The PDK used here is IHP SG13G2 with a modified .lib file: the timing, capacitance and power values were changed, while the .lef, .gds and wire RC files are unchanged. All results below are for the modified .lib, and differ from what the original PDK gives.

**src/rtl/booth_mul_seq_if.sv**
```systemverilog
// Start/busy/done handshake and operand/result bus between the control unit
// and the sequential Booth multiplier. C[2*WIDTH-1:WIDTH] is HI, C[WIDTH-1:0] is LO.
interface booth_mul_seq_if #(
  parameter int WIDTH = 32
);
  logic               start;
  logic [WIDTH-1:0]   A;
  logic [WIDTH-1:0]   B;
  logic               busy;
  logic               done;
  logic [2*WIDTH-1:0] C;

  // Control unit side: issues operands and start, watches busy/done/C.
  modport master (
    output start, A, B,
    input  busy, done, C
  );

  // Multiplier side.
  modport slave (
    input  start, A, B,
    output busy, done, C
  );
endinterface

```
**src/rtl/booth_mul_seq.sv**
```systemverilog
// Sequential signed multiplier, radix-4 Booth recoding, two multiplier bits
// per clock. WIDTH/2 iterations per product; zero-bubble restart from DONE.
//
// state | meaning
// IDLE  | no operation, waiting for start
// RUN   | one Booth iteration per clock, counter tracks iterations done
// DONE  | product in C, done pulse high; start here restarts immediately
module booth_mul_seq #(
  parameter int WIDTH = 32
) (
  input  logic            clock,
  input  logic            clear,
  booth_mul_seq_if.slave  bus
);

  // Accumulator layout: {upper (WIDTH+2, incl. 2 guard bits), lower WIDTH, q[-1]}
  localparam int UW   = WIDTH + 2;
  localparam int AW   = 2 * WIDTH + 3;
  localparam int HALF = WIDTH / 2;
  localparam int CW   = (HALF > 1) ? $clog2(HALF) : 1;

  typedef enum logic [1:0] {
    IDLE = 2'd0,
    RUN  = 2'd1,
    DONE = 2'd2
  } state_t;

  state_t             state_q;
  logic [UW-1:0]      m_q;
  logic [AW-1:0]      acc_q;
  logic [AW-1:0]      acc_d;
  logic [CW-1:0]      cnt_q;
  logic               busy_q;
  logic               done_q;
  logic [2*WIDTH-1:0] c_q;

  logic [UW-1:0]      upper;
  logic [UW-1:0]      m2;
  logic [UW-1:0]      addend;
  logic [UW-1:0]      sum;
  logic [AW-1:0]      pre_shift;
  logic               last_iter;

  assign m2        = {m_q[UW-2:0], 1'b0};
  assign last_iter = (cnt_q == CW'(HALF - 1));

  // One Booth step: recode the low triplet, add into the upper part
  // (wrapping mod 2^(WIDTH+2)), then arithmetic shift right by two.
  always_comb begin
    upper  = acc_q[AW-1 -: UW];
    addend = '0;
    case (acc_q[2:0])
      3'b001, 3'b010: addend = m_q;
      3'b011:         addend = m2;
      3'b100:         addend = -m2;
      3'b101, 3'b110: addend = -m_q;
      default:        addend = '0;
    endcase
    sum       = upper + addend;
    pre_shift = {sum, acc_q[WIDTH:0]};
    acc_d     = $signed(pre_shift) >>> 2;
  end

  // Control FSM with registered busy/done/C; C is only written on completion.
  always_ff @(posedge clock or negedge clear) begin
    if (!clear) begin
      state_q <= IDLE;
      m_q     <= '0;
      acc_q   <= '0;
      cnt_q   <= '0;
      busy_q  <= 1'b0;
      done_q  <= 1'b0;
      c_q     <= '0;
    end else begin
      case (state_q)
        IDLE, DONE: begin
          done_q <= 1'b0;
          if (bus.start) begin
            m_q     <= {{2{bus.A[WIDTH-1]}}, bus.A};
            acc_q   <= {{UW{1'b0}}, bus.B, 1'b0};
            cnt_q   <= '0;
            busy_q  <= 1'b1;
            state_q <= RUN;
          end else begin
            busy_q  <= 1'b0;
            state_q <= IDLE;
          end
        end
        RUN: begin
          acc_q <= acc_d;
          cnt_q <= cnt_q + CW'(1);
          if (last_iter) begin
            // Guard bits and q[-1] are dropped; what remains is the exact product.
            c_q     <= acc_d[2*WIDTH:1];
            done_q  <= 1'b1;
            busy_q  <= 1'b0;
            state_q <= DONE;
          end
        end
        default: begin
          busy_q  <= 1'b0;
          done_q  <= 1'b0;
          state_q <= IDLE;
        end
      endcase
    end
  end

  assign bus.busy = busy_q;
  assign bus.done = done_q;
  assign bus.C    = c_q;

endmodule

```
**src/flat_wrapper.sv**
```systemverilog
// flat-port wrapper written by rule: the top's interface ports become plain ports
module booth_mul_seq_flat 
#(
  parameter int WIDTH = 32
)
  (clock, clear, bus_start, bus_A, bus_B, bus_busy, bus_done, bus_C);
  booth_mul_seq_if #(.WIDTH(WIDTH)) bus_i ();
  input  logic clock;
  input  logic clear;
  input wire logic [$bits(bus_i.start)-1:0] bus_start;
  input wire logic [$bits(bus_i.A)-1:0] bus_A;
  input wire logic [$bits(bus_i.B)-1:0] bus_B;
  output wire logic [$bits(bus_i.busy)-1:0] bus_busy;
  output wire logic [$bits(bus_i.done)-1:0] bus_done;
  output wire logic [$bits(bus_i.C)-1:0] bus_C;
  assign bus_i.start = bus_start;
  assign bus_i.A = bus_A;
  assign bus_i.B = bus_B;
  assign bus_busy = bus_i.busy;
  assign bus_done = bus_i.done;
  assign bus_C = bus_i.C;
  booth_mul_seq #(.WIDTH(WIDTH)) u_core (.clock(clock), .clear(clear), .bus(bus_i));
endmodule
```
**config.mk**
```make
export PLATFORM = ihp-sg13g2
export DESIGN_NAME = booth_mul_seq_flat
export DESIGN_NICKNAME = d
export VERILOG_FILES = /design/src/rtl/booth_mul_seq_if.sv /design/src/rtl/booth_mul_seq.sv /design/src/flat_wrapper.sv
export SDC_FILE = /design/constraint.sdc
export NUM_CORES = 1
export LEC_CHECK = 0
export BUFFER_PORTS_ARGS = -buffer_cell sg13g2_buf_2
export CAP_MARGIN = 10
export CORE_MARGIN = 25
export CORE_UTILIZATION = 35
export DETAILED_ROUTE_END_ITERATION = 10
export LIB_FILES = /design/modified/sg13g2_stdcell_typ_1p20V_25C.lib
export SLEW_MARGIN = 20
export SYNTH_ARGS = -nofsm -noshare
export SYNTH_HDL_FRONTEND = slang
export SYNTH_SLANG_ARGS = --single-unit
```
**constraint.sdc**
```tcl
create_clock -name clock -period 2.4 [get_ports clock]
set_input_delay 0.12 -clock clock [delete_from_list [all_inputs] [get_ports clock]]
set_output_delay 0.12 -clock clock [all_outputs]
set_load 0.01 [all_outputs]
```
**ihp-sg13g2_excerpts/config.mk**
```make
# From ihp-sg13g2/config.mk (excerpt)
# The design's config.mk overrides what is set with ?=.
export DONT_USE_CELLS += \
sg13g2_lgcp_1 \
sg13g2_sighold \
sg13g2_slgcp_1 \
sg13g2_dfrbp_2
export CORE_MARGIN ?= 17.5
export PLACE_DENSITY ?= 0.65
export MIN_ROUTING_LAYER    ?= Metal2
export MAX_ROUTING_LAYER    ?= Metal5
```
**ihp-sg13g2_excerpts/tech.lef**
```lef
# From ihp-sg13g2/lef/sg13g2_tech.lef (excerpt)
LAYER Metal2
  TYPE ROUTING ;
  DIRECTION VERTICAL ;
  PITCH 0.48 ;
  WIDTH 0.20 ;
END Metal2
LAYER Metal3
  TYPE ROUTING ;
  DIRECTION HORIZONTAL ;
  PITCH 0.42 ;
  WIDTH 0.20 ;
END Metal3
LAYER Metal4
  TYPE ROUTING ;
  DIRECTION VERTICAL ;
  PITCH 0.48 ;
  WIDTH 0.20 ;
END Metal4
LAYER Metal5
  TYPE ROUTING ;
  DIRECTION HORIZONTAL ;
  PITCH 0.42 ;
  WIDTH 0.20 ;
END Metal5
# From ihp-sg13g2/lef/sg13g2_stdcell.lef (excerpt)
SITE CoreSite
  CLASS CORE ;
  SIZE 0.48 BY 3.78 ;
END CoreSite
```
**ihp-sg13g2_excerpts/setRC.tcl**
```tcl
# From ihp-sg13g2/setRC.tcl (excerpt)
# kohm/um and pF/um, for estimates until the routed wires are extracted.
set_layer_rc -layer Metal2 -resistance 2.53519E-03 -capacitance 1.69121E-04
set_layer_rc -layer Metal3 -resistance 1.54329E-03 -capacitance 1.82832E-04
set_layer_rc -layer Metal4 -resistance 6.31424E-04 -capacitance 1.66454E-04
set_layer_rc -layer Metal5 -resistance 6.84051E-04 -capacitance 8.57431E-05
set_wire_rc -signal -resistance 2.07259E-03 -capacitance 1.73072E-04
set_wire_rc -clock -resistance 2.48603E-03 -capacitance 1.44812E-04
```
**ihp-sg13g2_excerpts/modified/cells.lib**
```liberty
/* modified .lib: these are not the original PDK's values */
/* An excerpt, not the whole library; the values are the modified ones that the flow read. Cells:
   for some kinds of gate, the type with the most instances after synthesis (run 1). Some cells of
   the worst setup path after synthesis (run 1) are included. Some of that path's arcs have their
   delay table, with only the index points near the path's slews and loads. Where several tables fit
   an arc's edges, the slowest sets its delay; tables that set no delay on this path are left out.
   Further tables are examples, with their first few index points only. Everything else is left out.
   */
/* /design/modified/sg13g2_stdcell_typ_1p20V_25C.lib (modified) */
library (sg13g2_stdcell_typ_1p20V_25C) {
  delay_model : table_lookup;
  capacitive_load_unit (1,pf);
  leakage_power_unit : "1pW";
  time_unit : "1ns";
  voltage_unit : "1V";
  nom_voltage : 1.2;
  power_lut_template (POWER_7x7ds1) {
    variable_1 : input_transition_time;
    variable_2 : total_output_net_capacitance;
  }
  lu_table_template (TIMING_DELAY_7x7ds1) {
    variable_1 : input_net_transition;
    variable_2 : total_output_net_capacitance;
  }
  power_lut_template (passive_POWER_7x1ds1) {
    variable_1 : input_transition_time;
  }
  cell (sg13g2_a21oi_1) {
    area : 9.072;
    cell_leakage_power : 238.112;
    pin (Y) {
      direction : "output";
      function : "!((A1*A2)+B1)";
      max_capacitance : 0.3;
    }
    pin (A1) {
      direction : "input";
      capacitance : 0.00220016;
    }
    pin (A2) {
      direction : "input";
      capacitance : 0.00222613;
    }
    pin (B1) {
      direction : "input";
      capacitance : 0.00210115;
    }
  }
  cell (sg13g2_a221oi_1) {
    area : 14.5152;
    pin (Y) {
      direction : "output";
      function : "!((A1*A2)+(B1*B2)+C1)";
      max_capacitance : 0.3;
      timing () {
        related_pin : "B2";
        timing_sense : negative_unate;
        timing_type : combinational;
        when : "(A1 * !A2 * B1 * !C1)";
        cell_rise (TIMING_DELAY_7x7ds1) {
          index_1 ("0.0186, 0.0966, 0.174");
          index_2 ("0.001, 0.0234");
          values ( \
            "0.0837221, 0.239382", \
            "0.106288, 0.26332", \
            "0.122841, 0.284186" \
          );
        }
      }
    }
    pin (A1) {
      direction : "input";
      capacitance : 0.00216558;
    }
    pin (A2) {
      direction : "input";
      capacitance : 0.0021918;
    }
    pin (B1) {
      direction : "input";
      capacitance : 0.00213491;
    }
    pin (B2) {
      direction : "input";
      capacitance : 0.00220503;
    }
    pin (C1) {
      direction : "input";
      capacitance : 0.00208481;
    }
  }
  cell (sg13g2_and2_1) {
    area : 9.072;
    cell_leakage_power : 166.508;
    pin (X) {
      direction : "output";
      function : "(A*B)";
      max_capacitance : 0.3;
      timing () {
        related_pin : "A";
        timing_sense : positive_unate;
        timing_type : combinational;
        cell_rise (TIMING_DELAY_7x7ds1) {
          index_1 ("0.0186, 0.0966");
          index_2 ("0.001, 0.0234, 0.039");
          values ( \
            "0.0490601, 0.0999607, 0.132301", \
            "0.0728805, 0.124501, 0.156785" \
          );
        }
      }
    }
    pin (A) {
      direction : "input";
      capacitance : 0.00200862;
    }
    pin (B) {
      direction : "input";
      capacitance : 0.00200353;
    }
  }
  cell (sg13g2_buf_1) {
    area : 7.2576;
    cell_leakage_power : 151.134;
    pin (X) {
      direction : "output";
      function : "A";
      max_capacitance : 0.3;
      timing () {
        related_pin : "A";
        timing_sense : positive_unate;
        timing_type : combinational;
        cell_rise (TIMING_DELAY_7x7ds1) {
          index_1 ("0.0186, 0.0966, 0.174");
          index_2 ("0.001, 0.0234");
          values ( \
            "0.0447308, 0.103784", \
            "0.0746769, 0.134305", \
            "0.0934092, 0.153701" \
          );
        }
      }
    }
    pin (A) {
      direction : "input";
      capacitance : 0.00192388;
    }
  }
  cell (sg13g2_dfrbpq_1) {
    area : 48.9888;
    cell_leakage_power : 1276.29;
    pin (Q) {
      direction : "output";
      function : "IQ";
      max_capacitance : 0.3;
      timing () {
        related_pin : "CLK";
        timing_sense : non_unate;
        timing_type : rising_edge;
        cell_fall (TIMING_DELAY_7x7ds1) {
          index_1 ("0.0186, 0.0966");
          index_2 ("0.001, 0.0234, 0.039");
          values ( \
            "0.143485, 0.19448, 0.22667", \
            "0.178461, 0.229573, 0.261891" \
          );
        }
      }
    }
    pin (CLK) {
      direction : "input";
      capacitance : 0.00249271;
      internal_power () {
        rise_power (passive_POWER_7x1ds1) {
          index_1 ("0.0186, 0.0966");
          values ( \
            "0.0146922, 0.0141785" \
          );
        }
      }
    }
    pin (D) {
      direction : "input";
      capacitance : 0.00127766;
    }
    pin (RESET_B) {
      direction : "input";
      capacitance : 0.00457799;
    }
    ff (IQ,IQN) {
      clear : "RESET_B'";
      clocked_on : "CLK";
      next_state : "D";
    }
  }
  cell (sg13g2_inv_1) {
    area : 5.4432;
    cell_leakage_power : 160.028;
    pin (Y) {
      direction : "output";
      function : "!(A)";
      max_capacitance : 0.3;
      timing () {
        related_pin : "A";
        timing_sense : negative_unate;
        timing_type : combinational;
        cell_rise (TIMING_DELAY_7x7ds1) {
          index_1 ("0.0186, 0.0966");
          index_2 ("0.001, 0.0234");
          values ( \
            "0.0133671, 0.055183", \
            "0.0258917, 0.0827964" \
          );
        }
      }
    }
    pin (A) {
      direction : "input";
      capacitance : 0.00235131;
    }
  }
  cell (sg13g2_mux2_1) {
    area : 18.144;
    cell_leakage_power : 566.58;
    pin (X) {
      direction : "output";
      function : "(!S*A0)+(S*A1)";
      max_capacitance : 0.3;
      timing () {
        related_pin : "S";
        timing_sense : negative_unate;
        timing_type : combinational;
        when : "(A0 * !A1)";
        cell_fall (TIMING_DELAY_7x7ds1) {
          index_1 ("0.0186, 0.0966, 0.174");
          index_2 ("0.001, 0.0234, 0.039");
          values ( \
            "0.112272, 0.165794, 0.195057", \
            "0.139314, 0.192778, 0.222139", \
            "0.156545, 0.209914, 0.239396" \
          );
        }
      }
    }
    pin (A0) {
      direction : "input";
      capacitance : 0.00219663;
    }
    pin (A1) {
      direction : "input";
      capacitance : 0.00227884;
    }
    pin (S) {
      direction : "input";
      capacitance : 0.00398974;
    }
  }
  cell (sg13g2_nand2_1) {
    area : 7.2576;
    cell_leakage_power : 179.553;
    pin (Y) {
      direction : "output";
      function : "!(A*B)";
      max_capacitance : 0.3;
      internal_power () {
        related_pin : "B";
        rise_power (POWER_7x7ds1) {
          index_1 ("0.0186, 0.0966");
          index_2 ("0.001, 0.0234");
          values ( \
            "0.0022826, 0.00245524", \
            "0.00210409, 0.00229595" \
          );
        }
      }
    }
    pin (A) {
      direction : "input";
      capacitance : 0.00239532;
    }
    pin (B) {
      direction : "input";
      capacitance : 0.00247184;
    }
  }
  cell (sg13g2_nand4_1) {
    area : 10.8864;
    pin (Y) {
      direction : "output";
      function : "!(A*B*C*D)";
      max_capacitance : 0.3;
      timing () {
        related_pin : "B";
        timing_sense : negative_unate;
        timing_type : combinational;
        cell_fall (TIMING_DELAY_7x7ds1) {
          index_1 ("0.0186, 0.0966");
          index_2 ("0.001, 0.0234, 0.039");
          values ( \
            "0.0420217, 0.147027, 0.219204", \
            "0.0572917, 0.165923, 0.238454" \
          );
        }
      }
    }
    pin (A) {
      direction : "input";
      capacitance : 0.00238295;
    }
    pin (B) {
      direction : "input";
      capacitance : 0.00249858;
    }
    pin (C) {
      direction : "input";
      capacitance : 0.00251413;
    }
    pin (D) {
      direction : "input";
      capacitance : 0.00248945;
    }
  }
  cell (sg13g2_nor2_1) {
    area : 7.2576;
    cell_leakage_power : 131.019;
    pin (Y) {
      direction : "output";
      function : "!(A+B)";
      max_capacitance : 0.3;
    }
    pin (A) {
      direction : "input";
      capacitance : 0.00234132;
    }
    pin (B) {
      direction : "input";
      capacitance : 0.00224768;
    }
  }
  cell (sg13g2_nor4_1) {
    area : 10.8864;
    pin (Y) {
      direction : "output";
      function : "!(A+B+C+D)";
      max_capacitance : 0.3;
      timing () {
        related_pin : "D";
        timing_sense : negative_unate;
        timing_type : combinational;
        cell_rise (TIMING_DELAY_7x7ds1) {
          index_1 ("0.0186, 0.0966");
          index_2 ("0.001, 0.0234");
          values ( \
            "0.0470464, 0.224851", \
            "0.0631887, 0.241666" \
          );
        }
      }
    }
    pin (A) {
      direction : "input";
      capacitance : 0.0022998;
    }
    pin (B) {
      direction : "input";
      capacitance : 0.00231231;
    }
    pin (C) {
      direction : "input";
      capacitance : 0.00228869;
    }
    pin (D) {
      direction : "input";
      capacitance : 0.00218109;
    }
  }
  cell (sg13g2_o21ai_1) {
    area : 9.072;
    cell_leakage_power : 288.739;
    pin (Y) {
      direction : "output";
      function : "!((A1+A2)*B1)";
      max_capacitance : 0.3;
      timing () {
        related_pin : "A2";
        timing_sense : negative_unate;
        timing_type : combinational;
        cell_rise (TIMING_DELAY_7x7ds1) {
          index_1 ("0.0186, 0.0966");
          index_2 ("0.001, 0.0234");
          values ( \
            "0.03626, 0.134146", \
            "0.0544964, 0.156235" \
          );
        }
      }
      internal_power () {
        related_pin : "B1";
        rise_power (POWER_7x7ds1) {
          index_1 ("0.0186, 0.0966, 0.174");
          index_2 ("0.001, 0.0234, 0.039");
          values ( \
            "0.00298622, 0.00389179, 0.00387835", \
            "0.00271579, 0.0034756, 0.00354432", \
            "0.00297724, 0.00322053, 0.00346097" \
          );
        }
      }
    }
    pin (A1) {
      direction : "input";
      capacitance : 0.00219151;
    }
    pin (A2) {
      direction : "input";
      capacitance : 0.00217139;
    }
    pin (B1) {
      direction : "input";
      capacitance : 0.00208626;
    }
  }
  cell (sg13g2_or2_1) {
    area : 9.072;
    cell_leakage_power : 163.151;
    pin (X) {
      direction : "output";
      function : "(A+B)";
      max_capacitance : 0.3;
    }
    pin (A) {
      direction : "input";
      capacitance : 0.00232062;
    }
    pin (B) {
      direction : "input";
      capacitance : 0.00215929;
    }
  }
  cell (sg13g2_or3_1) {
    area : 12.7008;
    pin (X) {
      direction : "output";
      function : "(A+B+C)";
      max_capacitance : 0.3;
      timing () {
        related_pin : "C";
        timing_sense : positive_unate;
        timing_type : combinational;
        cell_fall (TIMING_DELAY_7x7ds1) {
          index_1 ("0.0186, 0.0966, 0.174");
          index_2 ("0.001, 0.0234");
          values ( \
            "0.0709632, 0.118037", \
            "0.0890221, 0.136506", \
            "0.10355, 0.151857" \
          );
        }
      }
    }
    pin (A) {
      direction : "input";
      capacitance : 0.00243858;
    }
    pin (B) {
      direction : "input";
      capacitance : 0.00237597;
    }
    pin (C) {
      direction : "input";
      capacitance : 0.0022589;
    }
  }
  cell (sg13g2_xnor2_1) {
    area : 14.5152;
    cell_leakage_power : 307.732;
    pin (Y) {
      direction : "output";
      function : "!(A^B)";
      max_capacitance : 0.3;
      timing () {
        related_pin : "A";
        timing_sense : positive_unate;
        timing_type : combinational;
        when : "B";
        cell_fall (TIMING_DELAY_7x7ds1) {
          index_1 ("0.0186, 0.0966, 0.174");
          index_2 ("0.001, 0.0234");
          values ( \
            "0.0526828, 0.124283", \
            "0.0789832, 0.150734", \
            "0.0963288, 0.168433" \
          );
        }
      }
    }
    pin (A) {
      direction : "input";
      capacitance : 0.00545314;
    }
    pin (B) {
      direction : "input";
      capacitance : 0.00493566;
    }
  }
}
```
# results with the modified .lib
### Yosys cells after proc, flatten, opt, wreduce, memory -nomap -nowiden

Index checks and enable logic that the tools add are counted.

* register bits: 171
* output and inout bits: 66

* add/sub/neg operators: 4
* reduce and logical (&&, ||, !) cells: 8
* multiplexer cells: 13
* equality and inequality tests: 11

Operator list (number)
* one-hot mux 34 bit (4 select lines): 1
* one-hot mux 67 bit (2 select lines): 1
* negator 34 bit: 2
* two-way mux 67 bit: 1
* adder 34 bit: 1
* == test 3 bit, second input constant: 3
* one-hot mux 4 bit (2 select lines): 1
* == test 3 x 2 -> 1 bit, second input constant: 2
* AND reduction 2 bit: 3
* OR reduction 2 bit: 3
* two-way mux 1 bit: 5
* adder 4 x 1 -> 4 bit, second input constant: 1
* == test 4 bit, second input constant: 1
* two-way mux 4 bit: 1
* one-hot mux 2 bit (2 select lines): 1
* == test 3 x 1 -> 1 bit, second input constant: 1
* == test 2 x 1 -> 1 bit, second input constant: 1
* == test 2 bit, second input constant: 1
* logical NOT 2 bit: 1
* two-way mux 2 bit: 1
* != test 2 x 1 -> 1 bit, second input constant: 1
* != test 2 bit, second input constant: 1
* one-hot mux 1 bit (2 select lines): 1
* nonzero test 2 bit: 1

### Depth between registers and ports, before layout

Gate-level depths: netlist (run 1).

* depth in word-level cells: 5
* mapped depth: 22
* depth with buffers taken out: 16

### Least setup slack after synthesis (run 1)

Ideal clock, no wire load.

* kind: flip-flop to flip-flop
* start point: reg u_core.m_q[4]
* end point: reg u_core.c_q[62], in the netlist u_core.bus.C[62]
* path slack: 0.511 ns
* buffers on the path: 6
* arrival: 1.778 ns
* stages on the path, launching flop included: 23
* setup time: 0.112 ns
* cell sequence: dfrbpq_1 -> buf_2 -> nor3_2 -> and4_1 -> buf_4 -> nand4_1 -> buf_1 -> or3_1 -> o21ai_1 -> nand2_1 -> nand3_1 -> buf_1 -> xor2_1 -> and2_1 -> buf_1 -> nand3b_1 -> nor4_1 -> nor4_2 -> a221oi_1 -> buf_1 -> mux2_1 -> xnor2_1 -> o21ai_1

* longest elaborated chain between the ends: 3
* elaborated cells on any way between the ends: 4
* those cells by class: add/sub (3); mux (1)

RTL lines
* start, declared: RTL line booth_mul_seq.sv:29 `logic [UW-1:0] m_q;`
* start signal, assigned: RTL line booth_mul_seq.sv:79 `m_q <= {{2{bus.A[WIDTH-1]}}, bus.A};`
* negator 34 bit (on tied branches): RTL line booth_mul_seq.sv:56, booth_mul_seq.sv:55
* one-hot mux 34 bit (4 select lines) *: RTL line booth_mul_seq.sv:52 `case (acc_q[2:0])`
* adder 34 bit *: RTL line booth_mul_seq.sv:59 `sum = upper + addend;`
* end signal, assigned: RTL line booth_mul_seq.sv:94 `c_q <= acc_d[2*WIDTH:1];`
* end, declared: RTL line booth_mul_seq.sv:35 `logic [2*WIDTH-1:0] c_q;`

Every way passes the cells marked *; elsewhere a longest branch is shown, timed or not.
A chain may end at the register's enable or synchronous reset.

### Final worst setup path (run 1)

* start point: reg u_core.acc_q[0]
* end point: reg u_core.c_q[62], in the netlist u_core.bus.C[62]

* longest elaborated chain between the ends: 4
* elaborated cells on any way between the ends: 10
* those cells by class: add/sub (1); eq/ne (6); mux (1); reduce/logical (2)

RTL lines
* start, declared: RTL line booth_mul_seq.sv:30 `logic [AW-1:0] acc_q;`
* start signal, assigned: RTL line booth_mul_seq.sv:80 `acc_q <= {{UW{1'b0}}, bus.B, 1'b0};`
* == test 3 bit, or another cell as far along: RTL line booth_mul_seq.sv:52
* OR reduction 2 bit: RTL line booth_mul_seq.sv:52
* one-hot mux 34 bit (4 select lines) *: RTL line booth_mul_seq.sv:52
* adder 34 bit *: RTL line booth_mul_seq.sv:59

Marked as above.

### The excerpt's cells in the synthesized netlist (run 1)

Cells by type
* o21ai_1: number 204, area 1850.7 µm²
* dfrbpq_1: number 167, area 8181.1 µm²
* nand2_1: number 157, area 1139.4 µm²
* buf_1: number 110, area 798.3 µm²
* a21oi_1: number 93, area 843.7 µm²
* nor2_1: number 71, area 515.3 µm²
* inv_1: number 55, area 299.4 µm²
* mux2_1: number 52, area 943.5 µm²
* xnor2_1: number 45, area 653.2 µm²
* and2_1: number 27, area 244.9 µm²
* a221oi_1: number 26, area 377.4 µm²
* nand4_1: number 21, area 228.6 µm²
* or2_1: number 15, area 136.1 µm²
* nor4_1: number 11, area 119.8 µm²
* or3_1: number 7, area 88.9 µm²
* types not in the excerpt (17): number 239, area 2662.6 µm²
* all cells: number 1300, area 19082.9 µm²

### Worst setup path after synthesis (run 1), arc by arc

Ideal clock, no wire load.

* kind: flip-flop to flip-flop
* launch clock arrival: 0.0000 ns

Arcs
* dfrbpq_1: arc CLK -> Q, edge in and out rise -> fall, input transition 0.0000 ns, load capacitance 0.0022 pF, cell delay 0.1378 ns, arrival at the output 0.1378 ns
* buf_2: arc A -> X, edge in and out fall -> fall, input transition 0.0167 ns, load capacitance 0.0208 pF, cell delay 0.0780 ns, arrival at the output 0.2159 ns
* nor3_2: arc A -> Y, edge in and out fall -> rise, input transition 0.0399 ns, load capacitance 0.0175 pF, cell delay 0.0995 ns, arrival at the output 0.3154 ns
* and4_1: arc C -> X, edge in and out rise -> rise, input transition 0.0967 ns, load capacitance 0.0053 pF, cell delay 0.1332 ns, arrival at the output 0.4486 ns
* buf_4: arc A -> X, edge in and out rise -> rise, input transition 0.0356 ns, load capacitance 0.0243 pF, cell delay 0.0892 ns, arrival at the output 0.5378 ns
* nand4_1: arc B -> Y, edge in and out rise -> fall, input transition 0.0377 ns, load capacitance 0.0019 pF, cell delay 0.0500 ns, arrival at the output 0.5878 ns
* buf_1: arc A -> X, edge in and out fall -> fall, input transition 0.0373 ns, load capacitance 0.0132 pF, cell delay 0.0816 ns, arrival at the output 0.6694 ns
* or3_1: arc C -> X, edge in and out fall -> fall, input transition 0.0452 ns, load capacitance 0.0069 pF, cell delay 0.0896 ns, arrival at the output 0.7590 ns
* o21ai_1: arc A1 -> Y, edge in and out fall -> rise, input transition 0.0291 ns, load capacitance 0.0026 pF, cell delay 0.0506 ns, arrival at the output 0.8097 ns
* nand2_1: arc B -> Y, edge in and out rise -> fall, input transition 0.0428 ns, load capacitance 0.0024 pF, cell delay 0.0288 ns, arrival at the output 0.8385 ns
* nand3_1: arc B -> Y, edge in and out fall -> rise, input transition 0.0203 ns, load capacitance 0.0020 pF, cell delay 0.0194 ns, arrival at the output 0.8578 ns
* buf_1: arc A -> X, edge in and out rise -> rise, input transition 0.0193 ns, load capacitance 0.0119 pF, cell delay 0.0736 ns, arrival at the output 0.9315 ns
* xor2_1: arc B -> X, edge in and out rise -> rise, input transition 0.0521 ns, load capacitance 0.0070 pF, cell delay 0.0909 ns, arrival at the output 1.0223 ns
* and2_1: arc A -> X, edge in and out rise -> rise, input transition 0.0652 ns, load capacitance 0.0020 pF, cell delay 0.0655 ns, arrival at the output 1.0878 ns
* buf_1: arc A -> X, edge in and out rise -> rise, input transition 0.0177 ns, load capacitance 0.0121 pF, cell delay 0.0736 ns, arrival at the output 1.1614 ns
* nand3b_1: arc C -> Y, edge in and out rise -> fall, input transition 0.0528 ns, load capacitance 0.0021 pF, cell delay 0.0461 ns, arrival at the output 1.2074 ns
* nor4_1: arc D -> Y, edge in and out fall -> rise, input transition 0.0300 ns, load capacitance 0.0044 pF, cell delay 0.0763 ns, arrival at the output 1.2838 ns
* nor4_2: arc B -> Y, edge in and out rise -> fall, input transition 0.0900 ns, load capacitance 0.0143 pF, cell delay 0.0512 ns, arrival at the output 1.3350 ns
* a221oi_1: arc B2 -> Y, edge in and out fall -> rise, input transition 0.0346 ns, load capacitance 0.0020 pF, cell delay 0.0950 ns, arrival at the output 1.4300 ns
* buf_1: arc A -> X, edge in and out rise -> rise, input transition 0.0742 ns, load capacitance 0.0142 pF, cell delay 0.1011 ns, arrival at the output 1.5311 ns
* mux2_1: arc S -> X, edge in and out rise -> fall, input transition 0.0615 ns, load capacitance 0.0054 pF, cell delay 0.1377 ns, arrival at the output 1.6688 ns
* xnor2_1: arc A -> Y, edge in and out fall -> fall, input transition 0.0341 ns, load capacitance 0.0041 pF, cell delay 0.0678 ns, arrival at the output 1.7366 ns
* o21ai_1: arc A2 -> Y, edge in and out fall -> rise, input transition 0.0341 ns, load capacitance 0.0013 pF, cell delay 0.0411 ns, arrival at the output 1.7777 ns

* arrival: 1.7777 ns
* required time: 2.2884 ns
* path slack: 0.5107 ns

# results with the modified .lib
==> impl_metrics.prom, run 1 <==
# TYPE chip_impl_metric gauge
chip_impl_metric{name="final_hold_viols",unit=""} 0
chip_impl_metric{name="netlist_area",unit="µm²"} 19100
chip_impl_metric{name="setup_total_negative_slack",unit="ns"} 0
chip_impl_metric{name="die_h",unit="µm"} 284
chip_impl_metric{name="post-route-cell-area",unit="µm²"} 22900
chip_impl_metric{name="clk_path_buf_depth",unit=""} 3
chip_impl_metric{name="detail_route.wirelength.metal2",unit="mm"} 21.5
chip_impl_metric{name="cts.htree.levels",unit=""} 5
chip_impl_metric{name="area_after_detailed_placement",unit="µm²"} 20300
chip_impl_metric{name="final_wtd_congestion",unit=""} 0.532
chip_impl_metric{name="synth_area_per_cell",unit="µm²"} 14.7
chip_impl_metric{name="register_area",unit="µm²"} 8180
chip_impl_metric{name="yosysWarnings",unit=""} 1
chip_impl_metric{name="r2r_setup_slack",unit="ns"} 0.19
chip_impl_info{name="timing.critical_path.to_type",value="register"} 1
chip_impl_metric{name="flow.area_growth_from_synthesis",unit="%"} 19.9
chip_impl_metric{name="num_tap_cells",unit=""} 0
chip_impl_metric{name="core_region",unit="µm²"} 53700
chip_impl_metric{name="routed-wl-metal3",unit="mm"} 21.0
chip_impl_info{name="status",value="complete, but fails checks"} 1
chip_impl_info{name="clock-root-buffer",value="sg13g2_buf_8"} 1
chip_impl_metric{name="max-vdd-ir-drop",unit="V"} 0.00984
chip_impl_info{name="violations_in_the_final_reports",value="max-fanout violations"} 1
chip_impl_metric{name="grt.total_usage",unit="%"} 7.05
chip_impl_metric{name="fillers",unit=""} 3290
chip_impl_metric{name="yosysSeqAreaShare",unit="%"} 42.9
chip_impl_metric{name="count_of_distinct_cell_types_in_the_synthesized_netlist",unit=""} 32
chip_impl_metric{name="timing_worst_slew_pin_value",unit="ns"} 0.274
chip_impl_metric{name="mapped_nets",unit=""} 1367
chip_impl_metric{name="floorplan.die.width",unit="µm"} 284
chip_impl_metric{name="clock_latency",unit="ns"} 0.31
chip_impl_metric{name="first_iter_violations",unit=""} 623
chip_impl_metric{name="path_max_fanout",unit=""} 7
chip_impl_info{name="synthDominantAreaCellType",value="sg13g2_dfrbpq_1"} 1
chip_impl_info{name="post_synth_main_area_contributors",value="sg13g2_dfrbpq_1 (43%), sg13g2_o21ai_1 (9.7%), sg13g2_nand2_1 (6.0%)"} 1
chip_impl_info{name="cts_tree",value="done"} 1
chip_impl_metric{name="worst-endpoint-required",unit="ns"} 2.59
chip_impl_metric{name="postRouteAntennaNets",unit=""} 0
chip_impl_info{name="timing_worst_setup_path_type",value="reg2reg"} 1
chip_impl_metric{name="first_global_vias",unit=""} 10100
chip_impl_metric{name="slew_headroom",unit="%"} 89.1
chip_impl_metric{name="post-route-period-util",unit="%"} 91.9
chip_impl_metric{name="route.detailed.wl_per_inst",unit="µm"} 28.0
chip_impl_metric{name="tritoncts_buffers",unit=""} 49
chip_impl_metric{name="remaining_drcs",unit=""} 0
chip_impl_metric{name="setup-violations-final",unit=""} 0
chip_impl_metric{name="final.setup_skew",unit="ns"} 0.00647
chip_impl_metric{name="fmaxAchievable",unit="MHz"} 453
chip_impl_metric{name="num_antenna_cells",unit=""} 0
chip_impl_metric{name="viasPerCell",unit=""} 6.36
chip_impl_metric{name="placement_rows",unit=""} 61
chip_impl_metric{name="routed_wirelength",unit="mm"} 43.8
chip_impl_metric{name="fanout_violations",unit=""} 1
chip_impl_metric{name="grt_max_degree",unit=""} 17
chip_impl_metric{name="clock-sinks",unit=""} 167
chip_impl_metric{name="grt_first_pass_wirelength",unit="mm"} 67.7
chip_impl_metric{name="grt_remaining_overflow",unit=""} 0
chip_impl_metric{name="data_arrival_critical_path",unit="ns"} 2.40
chip_impl_metric{name="cts.reportedPaths.clkPinSlew",unit="ns"} 0.03
chip_impl_metric{name="metal4_length",unit="mm"} 1.30
chip_impl_metric{name="layout-drive-gt1-share",unit="%"} 12.7
chip_impl_metric{name="io_buffers",unit=""} 132
chip_impl_metric{name="yosys_register_bits",unit=""} 167
chip_impl_info{name="cp-start-kind",value="register"} 1
chip_impl_metric{name="vias",unit=""} 9948
chip_impl_metric{name="dp_hpwl",unit="mm"} 34.2
chip_impl_metric{name="power.static_leakage",unit="nW"} 4790
chip_impl_info{name="rsz0062_at_grt",value="no"} 1
chip_impl_metric{name="synthesis.instances",unit=""} 1300
chip_impl_metric{name="power_density",unit="nW/µm²"} 869
chip_impl_metric{name="area_of_the_multi_input_gates",unit="µm²"} 9540
chip_impl_metric{name="antenna_found_initial",unit=""} 0
chip_impl_metric{name="layout_min_cycle_time",unit="ns"} 2.21
chip_impl_metric{name="detailedRoute.firstPassIterationCount",unit=""} 4
chip_impl_metric{name="synth_top_cell_area_share",unit="%"} 42.9
chip_impl_metric{name="number_of_nets_in_the_finished_design",unit=""} 1627
chip_impl_metric{name="slew_violations",unit=""} 0
chip_impl_metric{name="initial_util",unit="%"} 35.6
chip_impl_metric{name="cap_viol_max_count",unit=""} 0
chip_impl_metric{name="design.die.area",unit="µm²"} 80400
chip_impl_info{name="hold_path_class",value="in2async"} 1
chip_impl_metric{name="ioPinCount",unit=""} 133
## worst max-delay path, cell delays in order (launching register included)
cell and delay, ns:
sg13g2_dfrbpq_1 0.21, sg13g2_buf_1 0.11, sg13g2_xor2_1 0.11, sg13g2_buf_1 0.14, sg13g2_buf_1 0.15, sg13g2_buf_2 0.13, sg13g2_nand3_1 0.09, sg13g2_a21oi_1 0.08
sg13g2_a21o_1 0.07, sg13g2_a221oi_1 0.06, sg13g2_or4_1 0.13, sg13g2_a21oi_2 0.07, sg13g2_nor4_2 0.04, sg13g2_nor4_1 0.12, sg13g2_nor4_2 0.05, sg13g2_a221oi_1 0.21
sg13g2_mux2_1 0.18, sg13g2_xnor2_1 0.08, sg13g2_o21ai_1 0.06
## cell usage in the layout (no fill, tap or decap), types with 45 or more instances in the layout
cell                  instances
sg13g2_a21oi_1               93
sg13g2_buf_1                140
sg13g2_buf_2                139
sg13g2_dfrbpq_1             167
sg13g2_dlygate4sd3_1         63
sg13g2_inv_1                 62
sg13g2_mux2_1                52
sg13g2_nand2_1              157
sg13g2_nor2_1                71
sg13g2_o21ai_1              204
sg13g2_xnor2_1               45
## sequential cells by signal, indices dropped and copies added (netlist names)
name	cells
u_core.bus.C	64
u_core.cnt_q	4
u_core.acc_q	65
u_core.state_q	2
u_core.m_q	32
## routing by layer
layer	GRT usage, %	share of wire (%)
Metal2	16.4	49
Metal5	0	0.059
Metal3	12.1	48
Metal4	0.0371	3.0
## kinds of logic (layout without fill, tap and decap cells)
group	Yosys count	after routing	synth area share, %
DFF	167	167	42.9
xor gates and xnor gates	56	56	4.26
muxes	52	52	4.94
and+or+nand+nor	455	455	21.0
AOI/OAI and AO/OA	382	382	19.8
buffers and inverters	188	453	7.18
## power breakdown
group	switching (W)	internal, W
Sequential	0.000666	0.00752
Clock	0.000862	0.00375
Combinational	0.00320	0.00387
## final timing paths
path,from,to,cells past startpoint
max in group asynchronous,clear,u_core.acc_q[43],5
hold reg to reg,u_core.bus.C[46],u_core.bus.C[46],2
hold / removal,clear,u_core.bus.C[62],1
setup / recovery,u_core.acc_q[0],u_core.bus.C[62],18
min in group clock,bus_B[30],u_core.acc_q[31],4
setup reg to reg,u_core.acc_q[0],u_core.bus.C[62],18
## stage by stage
step                      power, W  hold WS (ns)  setup WS, ns  instances  utilization (%)
after floorplan             0.0133         0.184         0.511       1300                -
after global placement      0.0150         0.219         0.224       1442             37.7
after detailed placement    0.0151         0.221         0.188       1442             37.7
after CTS                   0.0199        0.0182         0.167       1561             42.5
after global routing        0.0209       0.00535       0.00408       1565             42.6
final                       0.0199        0.0276         0.193       1565             42.6
## synth_stat cells
| master | instances |
|---|---|
| sg13g2_a21o_1 | 33 |
| sg13g2_a21oi_1 | 93 |
| sg13g2_a21oi_2 | 1 |
| sg13g2_a221oi_1 | 26 |
| sg13g2_a22oi_1 | 25 |
| sg13g2_and2_1 | 27 |
| sg13g2_and3_1 | 5 |
| sg13g2_and4_1 | 6 |
| sg13g2_buf_1 | 110 |
| sg13g2_buf_2 | 13 |
| sg13g2_buf_4 | 9 |
| sg13g2_buf_8 | 1 |
| sg13g2_dfrbpq_1 | 167 |
| sg13g2_inv_1 | 55 |
| sg13g2_mux2_1 | 52 |
| sg13g2_nand2_1 | 157 |
| sg13g2_nand2b_1 | 17 |
| sg13g2_nand3_1 | 26 |
| sg13g2_nand3b_1 | 7 |
| sg13g2_nand4_1 | 21 |
| sg13g2_nor2_1 | 71 |
| sg13g2_nor2b_1 | 39 |
| sg13g2_nor3_1 | 33 |
| sg13g2_nor3_2 | 2 |
| sg13g2_nor4_1 | 11 |
| sg13g2_nor4_2 | 7 |
| sg13g2_o21ai_1 | 204 |
| sg13g2_or2_1 | 15 |
| sg13g2_or3_1 | 7 |
| sg13g2_or4_1 | 4 |
| sg13g2_xnor2_1 | 45 |
| sg13g2_xor2_1 | 11 |
## cell type report
cell class / count / area share, %
clock buffer: 49 / 6.58
clock inverter: 7 / 0.167
inverter: 55 / 1.31
multi-input combinational: 945 / 41.7
sequential: 167 / 35.8
timing repair buffer: 342 / 14.5
## timing repair
action	CTS	global route
setup buffers	0	4
setup endpoints to repair	0	4
resized for setup	0	3
hold buffers	63	0
hold endpoints to repair	63	0
Power figures use the tool's default switching activity.
==> run 2: changes to the inputs <==
--- a/config.mk
+++ b/config.mk
@@ -7,9 +7,11 @@
 export LEC_CHECK = 0
 export BUFFER_PORTS_ARGS = -buffer_cell sg13g2_buf_2
 export CAP_MARGIN = 10
+export CORE_ASPECT_RATIO = 0.7
 export CORE_MARGIN = 25
 export CORE_UTILIZATION = 35
 export DETAILED_ROUTE_END_ITERATION = 10
+export HOLD_SLACK_MARGIN = 0.05
 export LIB_FILES = /design/modified/sg13g2_stdcell_typ_1p20V_25C.lib
 export SLEW_MARGIN = 20
 export SYNTH_ARGS = -nofsm -noshare
# results with the modified .lib
==> impl_metrics.prom, run 2 (synthesis results as in run 1) <==
# TYPE chip_impl_metric gauge
chip_impl_info{name="hold_path_class",value="in2reg"} 1
chip_impl_metric{name="route.detailed.wl_per_inst",unit="µm"} 28.6
chip_impl_metric{name="setup-violations-final",unit=""} 0
chip_impl_metric{name="ioPinCount",unit=""} 133
chip_impl_metric{name="floorplan.die.width",unit="µm"} 329
chip_impl_metric{name="post-route-period-util",unit="%"} 93.6
chip_impl_metric{name="clock_latency",unit="ns"} 0.25
chip_impl_info{name="topRoutingLayerUsed",value="Metal5"} 1
chip_impl_metric{name="max-vdd-ir-drop",unit="V"} 0.0284
chip_impl_info{name="violations_in_the_final_reports",value="max-fanout violations"} 1
chip_impl_metric{name="cts.reportedPaths.clkPinSlew",unit="ns"} 0.02
chip_impl_metric{name="die_h",unit="µm"} 245
chip_impl_metric{name="detailedRoute.firstPassIterationCount",unit=""} 4
chip_impl_metric{name="vias",unit=""} 9918
chip_impl_metric{name="fanout_violations",unit=""} 1
chip_impl_metric{name="timing_worst_slew_pin_value",unit="ns"} 0.289
chip_impl_metric{name="core_region",unit="µm²"} 53700
chip_impl_info{name="status",value="complete, but fails checks"} 1
chip_impl_metric{name="number_of_nets_in_the_finished_design",unit=""} 1625
chip_impl_metric{name="num_tap_cells",unit=""} 0
chip_impl_metric{name="cts.htree.levels",unit=""} 5
chip_impl_info{name="crit_chain",value="nor4_2 > buf_2 > nand4_1 > nor3_1 > nor4_1 > nor4_1 > xnor2_1 > nand3_1 > or4_1 > a21oi_2 > nor4_2 > nor4_1 > nor4_2 > a221oi_1 > mux2_1 > xnor2_1 > o21ai_1"} 1
chip_impl_metric{name="final_wtd_congestion",unit=""} 0.515
chip_impl_metric{name="final_cell_count_no_fill",unit=""} 1563
chip_impl_metric{name="power_density",unit="nW/µm²"} 932
chip_impl_metric{name="worst-endpoint-required",unit="ns"} 2.53
chip_impl_metric{name="critical_path.max_stage_delay",unit="ns"} 0.22
chip_impl_metric{name="fmaxAchievable",unit="MHz"} 445
chip_impl_metric{name="slew_headroom",unit="%"} 88.5
chip_impl_metric{name="grt.total_usage",unit="%"} 7.24
chip_impl_metric{name="final_hold_viols",unit=""} 0
chip_impl_metric{name="routed_wirelength",unit="mm"} 44.7
chip_impl_metric{name="design.die.area",unit="µm²"} 80700
chip_impl_metric{name="layout-drive-gt1-share",unit="%"} 12.7
chip_impl_metric{name="dp_hpwl",unit="mm"} 34.6
chip_impl_metric{name="grt_max_degree",unit=""} 17
chip_impl_metric{name="cap_viol_max_count",unit=""} 0
chip_impl_metric{name="data_arrival_critical_path",unit="ns"} 2.38
chip_impl_metric{name="flow.area_growth_from_synthesis",unit="%"} 23.4
chip_impl_metric{name="num_antenna_cells",unit=""} 0
chip_impl_info{name="clock-root-buffer",value="sg13g2_buf_16"} 1
chip_impl_metric{name="antenna_found_initial",unit=""} 0
chip_impl_metric{name="area_of_the_multi_input_gates",unit="µm²"} 9530
chip_impl_metric{name="metal4_length",unit="µm"} 878
chip_impl_info{name="mostFrequentLayoutCell",value="sg13g2_o21ai_1"} 1
chip_impl_info{name="cp-start-kind",value="register"} 1
chip_impl_info{name="commonest_cells_after_routing_fill_and_taps_aside",value="sg13g2_o21ai_1 (204), sg13g2_dfrbpq_1 (167), sg13g2_nand2_1 (157)"} 1
chip_impl_metric{name="clock-sinks",unit=""} 167
chip_impl_metric{name="postRouteAntennaNets",unit=""} 0
chip_impl_metric{name="initial_util",unit="%"} 35.6
chip_impl_metric{name="register_area",unit="µm²"} 8180
chip_impl_metric{name="viasPerCell",unit=""} 6.35
chip_impl_info{name="largest_register",value="u_core.acc_q"} 1
chip_impl_info{name="timing.critical_path.to_type",value="register"} 1
chip_impl_metric{name="grt_remaining_overflow",unit=""} 0
chip_impl_metric{name="slew_violations",unit=""} 0
chip_impl_info{name="timing_worst_setup_path_type",value="reg2reg"} 1
chip_impl_metric{name="grt_first_pass_wirelength",unit="mm"} 69.5
chip_impl_metric{name="setup_total_negative_slack",unit="ns"} 0
chip_impl_metric{name="layout_min_cycle_time",unit="ns"} 2.25
chip_impl_metric{name="detail_route.wirelength.metal2",unit="mm"} 21.9
chip_impl_metric{name="placement_rows",unit=""} 51
chip_impl_metric{name="p_total",unit="W"} 0.0219
chip_impl_metric{name="first_global_vias",unit=""} 10300
chip_impl_info{name="crit_slowest_cell",value="sg13g2_nand4_1"} 1
chip_impl_metric{name="remaining_drcs",unit=""} 0
chip_impl_info{name="cts_tree",value="done"} 1
chip_impl_metric{name="first_iter_violations",unit=""} 547
chip_impl_metric{name="power.static_leakage",unit="nW"} 4700
chip_impl_metric{name="fillers",unit=""} 3260
chip_impl_metric{name="final.setup_skew",unit="ns"} 0.00621
chip_impl_metric{name="clk_path_buf_depth",unit=""} 3
chip_impl_metric{name="path_max_fanout",unit=""} 7
chip_impl_metric{name="tritoncts_buffers",unit=""} 49
chip_impl_metric{name="largest_register_ffs",unit=""} 65
chip_impl_metric{name="io_buffers",unit=""} 132
chip_impl_metric{name="routed-wl-metal3",unit="mm"} 21.9
chip_impl_metric{name="dp.cells",unit=""} 1437
[run 2: cell count changes in the layout (fill, tap and decap cells not counted), sizes merged]
cell	delta
dlygate4sd3	-2
[run 2: timing repair]
| item | CTS | global route |
|---|---|---|
| setup endpoints to repair | 0 | 18 |
| hold buffers | 61 | 0 |
| setup buffers | 0 | 9 |
| gates resized for setup | 0 | 2 |
| hold endpoints to repair | 61 | 0 |
[run 2: final timing paths]
| check | start | end | slack (ns) | depth (start not counted) |
|---|---|---|---|---|
| max in group asynchronous | clear | u_core.bus.C[25] | 1.51 | 5 |
| hold reg to reg | u_core.acc_q[42] | u_core.acc_q[42] | 0.22 | 2 |
| hold / removal | bus_A[1] | u_core.m_q[1] | 0.06 | 2 |
| setup reg to reg | u_core.m_q[2] | u_core.bus.C[62] | 0.15 | 17 |
| min in group asynchronous | clear | u_core.bus.C[53] | 0.14 | 1 |
| setup / recovery | u_core.m_q[2] | u_core.bus.C[62] | 0.15 | 17 |
[run 2: metrics by stage]
| stage | hold WS, ns | setup slack (ns) | utilization, % | instance area [µm²] |
|---|---|---|---|---|
| 3_3_place_gp | 0.219 | 0.195 | 37.7 | 20200 |
| 6_report | 0.0639 | 0.152 | 43.9 | 23500 |
| 4_1_cts | 0.0502 | 0.114 | 43.7 | 23500 |
| 3_5_place_dp | 0.220 | 0.115 | 37.7 | 20200 |
| 2_1_floorplan | 0.184 | 0.511 | - | 19100 |
| 5_1_grt | 0.0535 | -0.0112 | 43.9 | 23500 |
[run 2: final cells by class]
cell class	count	share of cell area, %
Timing Repair Buffer	340	13.9
Sequential cell	167	34.7
Clock buffer	49	9.44
Inverter	55	1.27
Multi-Input combinational cell	945	40.5
Clock inverter	7	0.162
[run 2: power by group]
part           switching (W)  internal [W]
clock network       0.000991       0.00563
logic                0.00329       0.00386
registers           0.000638       0.00753
total                0.00492        0.0170
[run 2: worst max-delay path: cells and delay by family, from the launching register on]
family	cells	cell delay (ns)
XOR/XNOR	2	0.20
multiplexers	1	0.16
AO/OA/AOI/OAI	3	0.31
AND/OR/NAND/NOR	10	1.15
flip-flops	1	0.21
buffers and inverters	1	0.11
[run 2: routing by layer]
| layer | vias up | GRT usage [%] |
|---|---|---|
| Metal1 | 5129 | - |
| Metal2 | 4587 | 16.0 |
| Metal3 | 198 | 13.2 |
| Metal4 | 4 | 0 |
| Metal5 | - | 0 |
==> run 3: changes to the inputs <==
--- a/config.mk
+++ b/config.mk
@@ -5,14 +5,15 @@
 export SDC_FILE = /design/constraint.sdc
 export NUM_CORES = 1
 export LEC_CHECK = 0
-export BUFFER_PORTS_ARGS = -buffer_cell sg13g2_buf_2
 export CAP_MARGIN = 10
 export CORE_ASPECT_RATIO = 0.7
 export CORE_MARGIN = 25
-export CORE_UTILIZATION = 35
+export CORE_UTILIZATION = 64
 export DETAILED_ROUTE_END_ITERATION = 10
+export DONT_BUFFER_PORTS = 1
 export HOLD_SLACK_MARGIN = 0.05
 export LIB_FILES = /design/modified/sg13g2_stdcell_typ_1p20V_25C.lib
+export PLACE_DENSITY = 0.83
 export SLEW_MARGIN = 20
 export SYNTH_ARGS = -nofsm -noshare
 export SYNTH_HDL_FRONTEND = slang
# results with the modified .lib
==> impl_metrics.prom, run 3 (synthesis results as in run 1) <==
# TYPE chip_impl_metric gauge
chip_impl_metric{name="num_tap_cells",unit=""} 0
chip_impl_metric{name="critical_path.max_stage_delay",unit="ns"} 0.22
chip_impl_metric{name="antenna_found_initial",unit=""} 0
chip_impl_metric{name="initial_util",unit="%"} 66.3
chip_impl_metric{name="setup_total_negative_slack",unit="ns"} 0
chip_impl_metric{name="grt.total_usage",unit="%"} 11.1
chip_impl_metric{name="grt_max_degree",unit=""} 123
chip_impl_metric{name="cts.reportedPaths.clkPinSlew",unit="ns"} 0.02
chip_impl_metric{name="layout-drive-gt1-share",unit="%"} 4.64
chip_impl_metric{name="flow.area_growth_from_synthesis",unit="%"} 13.5
chip_impl_metric{name="grt_first_pass_wirelength",unit="mm"} 66.0
chip_impl_info{name="mostFrequentLayoutCell",value="sg13g2_o21ai_1"} 1
chip_impl_metric{name="data_arrival_critical_path",unit="ns"} 2.44
chip_impl_metric{name="final.hold.worst_slack",unit="ns"} -0.0450
chip_impl_metric{name="first_iter_violations",unit=""} 784
chip_impl_metric{name="dp_hpwl",unit="mm"} 29.9
chip_impl_metric{name="tritoncts_buffers",unit=""} 49
chip_impl_info{name="crit_slowest_cell",value="sg13g2_nor4_2"} 1
chip_impl_info{name="top_cell_by_count_worst_path",value="sg13g2_nor4_2"} 1
chip_impl_info{name="violations_in_the_final_reports",value="negative hold slack, max-fanout violations"} 1
chip_impl_metric{name="ioPinCount",unit=""} 133
chip_impl_metric{name="core_region",unit="µm²"} 28800
chip_impl_metric{name="final_hold_viols",unit=""} 98
chip_impl_metric{name="route.detailed.wl_per_inst",unit="µm"} 30.4
chip_impl_metric{name="number_of_nets_in_the_finished_design",unit=""} 1484
chip_impl_info{name="status",value="complete, but fails checks"} 1
chip_impl_metric{name="fanout_violations",unit=""} 1
chip_impl_metric{name="clock-sinks",unit=""} 167
chip_impl_metric{name="power_density",unit="nW/µm²"} 904
chip_impl_metric{name="cts.htree.levels",unit=""} 5
chip_impl_metric{name="power.static_leakage",unit="nW"} 1330
chip_impl_info{name="timing.critical_path.to_type",value="register"} 1
chip_impl_metric{name="viasPerCell",unit=""} 6.96
chip_impl_metric{name="io_buffers",unit=""} 0
chip_impl_metric{name="max-vdd-ir-drop",unit="V"} 0.0261
chip_impl_metric{name="utilization",unit="%"} 75.2
chip_impl_info{name="rsz0062_at_grt",value="no"} 1
chip_impl_metric{name="post-route-cell-area",unit="µm²"} 21700
chip_impl_metric{name="vias",unit=""} 9901
chip_impl_metric{name="post-route-period-util",unit="%"} 93.4
chip_impl_metric{name="area_after_detailed_placement",unit="µm²"} 18800
chip_impl_metric{name="timing_worst_slew_pin_value",unit="ns"} 0.263
chip_impl_info{name="clock-root-buffer",value="sg13g2_buf_8"} 1
chip_impl_info{name="cp-start-kind",value="register"} 1
chip_impl_info{name="largest_register",value="u_core.acc_q"} 1
chip_impl_metric{name="slew_violations",unit=""} 0
chip_impl_metric{name="postRouteAntennaNets",unit=""} 0
chip_impl_metric{name="routed_wirelength",unit="mm"} 43.2
chip_impl_metric{name="num_antenna_cells",unit=""} 0
chip_impl_metric{name="detailedRoute.firstPassIterationCount",unit=""} 5
chip_impl_metric{name="cap_viol_max_count",unit=""} 0
chip_impl_metric{name="setup-violations-final",unit=""} 0
chip_impl_metric{name="grt_remaining_overflow",unit=""} 0
chip_impl_info{name="cts_tree",value="done"} 1
chip_impl_metric{name="floorplan.die.width",unit="µm"} 256
chip_impl_info{name="crit_chain",value="nor4_2 > buf_1 > and2_1 > nor4_1 > nor4_2 > nor3_1 > a221oi_1 > nand4_1 > buf_1 > a21oi_2 > a21oi_2 > nor4_2 > nor4_1 > nor4_2 > buf_1 > a21oi_1 > a21oi_1 > xnor2_1 > a21o_1"} 1
chip_impl_metric{name="die_h",unit="µm"} 194
chip_impl_metric{name="final_wtd_congestion",unit=""} 0.510
chip_impl_metric{name="placement_rows",unit=""} 37
chip_impl_metric{name="largest_register_ffs",unit=""} 65
chip_impl_metric{name="fmaxAchievable",unit="MHz"} 446
chip_impl_metric{name="final.setup_skew",unit="ns"} 0.00622
chip_impl_metric{name="clk_path_buf_depth",unit=""} 3
chip_impl_metric{name="worst-endpoint-required",unit="ns"} 2.60
chip_impl_metric{name="first_global_vias",unit=""} 9511
chip_impl_metric{name="remaining_drcs",unit=""} 0
chip_impl_metric{name="path_max_fanout",unit=""} 8
chip_impl_metric{name="design.die.area",unit="µm²"} 49900
chip_impl_info{name="timing_worst_setup_path_type",value="reg2reg"} 1
chip_impl_info{name="commonest_cells_after_routing_fill_and_taps_aside",value="sg13g2_o21ai_1 (204), sg13g2_dfrbpq_1 (166), sg13g2_nand2_1 (157)"} 1
chip_impl_metric{name="clock_latency",unit="ns"} 0.31
chip_impl_metric{name="slew_headroom",unit="%"} 89.5
chip_impl_metric{name="layout_min_cycle_time",unit="ns"} 2.24
chip_impl_info{name="hold_path_class",value="in2async"} 1
run 3: metal layers:
layer	GRT usage (%)	part of all wire, %	wire length [µm]
Metal3	17.3	43	18700
Metal5	0	0.15	65
Metal2	27.7	51	22000
Metal4	0.446	5.6	2400
run 3: final timing paths:
path / start / endpoint / slack, ns / cells after the start
setup / recovery: u_core.m_q[2] / u_core.acc_q[60] / 0.16 / 19
hold / removal: clear / u_core.acc_q[20] / -0.05 / 0
setup reg to reg: u_core.m_q[2] / u_core.acc_q[60] / 0.16 / 19
hold reg to reg: u_core.acc_q[36] / u_core.acc_q[36] / 0.23 / 2
max in group asynchronous: clear / u_core.bus.C[40] / 1.48 / 4
min in group clock: bus_start / u_core.m_q[0] / 0.12 / 4
run 3: final cells by class:
| cell class | instances | area [µm²] |
|---|---|---|
| sequential | 167 | 8180 |
| clock buffer | 49 | 1500 |
| clock inverter | 7 | 38.1 |
| fill | 1207 | 7140 |
| multi-input combinational | 945 | 9540 |
| timing repair buffer | 199 | 2100 |
| inverter | 55 | 299 |
run 3: power breakdown:
group | switching [W] | internal [W]
clock | 0.000890 | 0.00375
combinational | 0.00311 | 0.00347
sequential | 0.000820 | 0.00753
run 3: worst max-delay path: cells and delay by family (launching register included):
kind                   cells  cell delay (ns)
AND/OR/NAND/NOR            9             0.92
AO/OA/AOI/OAI              6             0.57
buffers and inverters      3             0.35
flip-flops                 1             0.20
XOR/XNOR                   1             0.09
run 3: through the flow:
step                setup slack [ns]  power [W]  std cells  hold WS, ns
floorplan                      0.511     0.0133       1300        0.184
global placement               0.229     0.0142       1279        0.186
detailed placement             0.114     0.0145       1279        0.188
CTS                            0.110     0.0193       1404       0.0574
global route                 0.00213     0.0205       1422       0.0606
finish                         0.158     0.0196       1422      -0.0450
run 3: timing repair:
item / in CTS / in global routing
setup buffers: 0 / 9
hold buffers: 69 / 2
resized for setup: 0 / 6
endpoints found under the hold margin: 93 / 4
setup endpoints to repair: 0 / 14
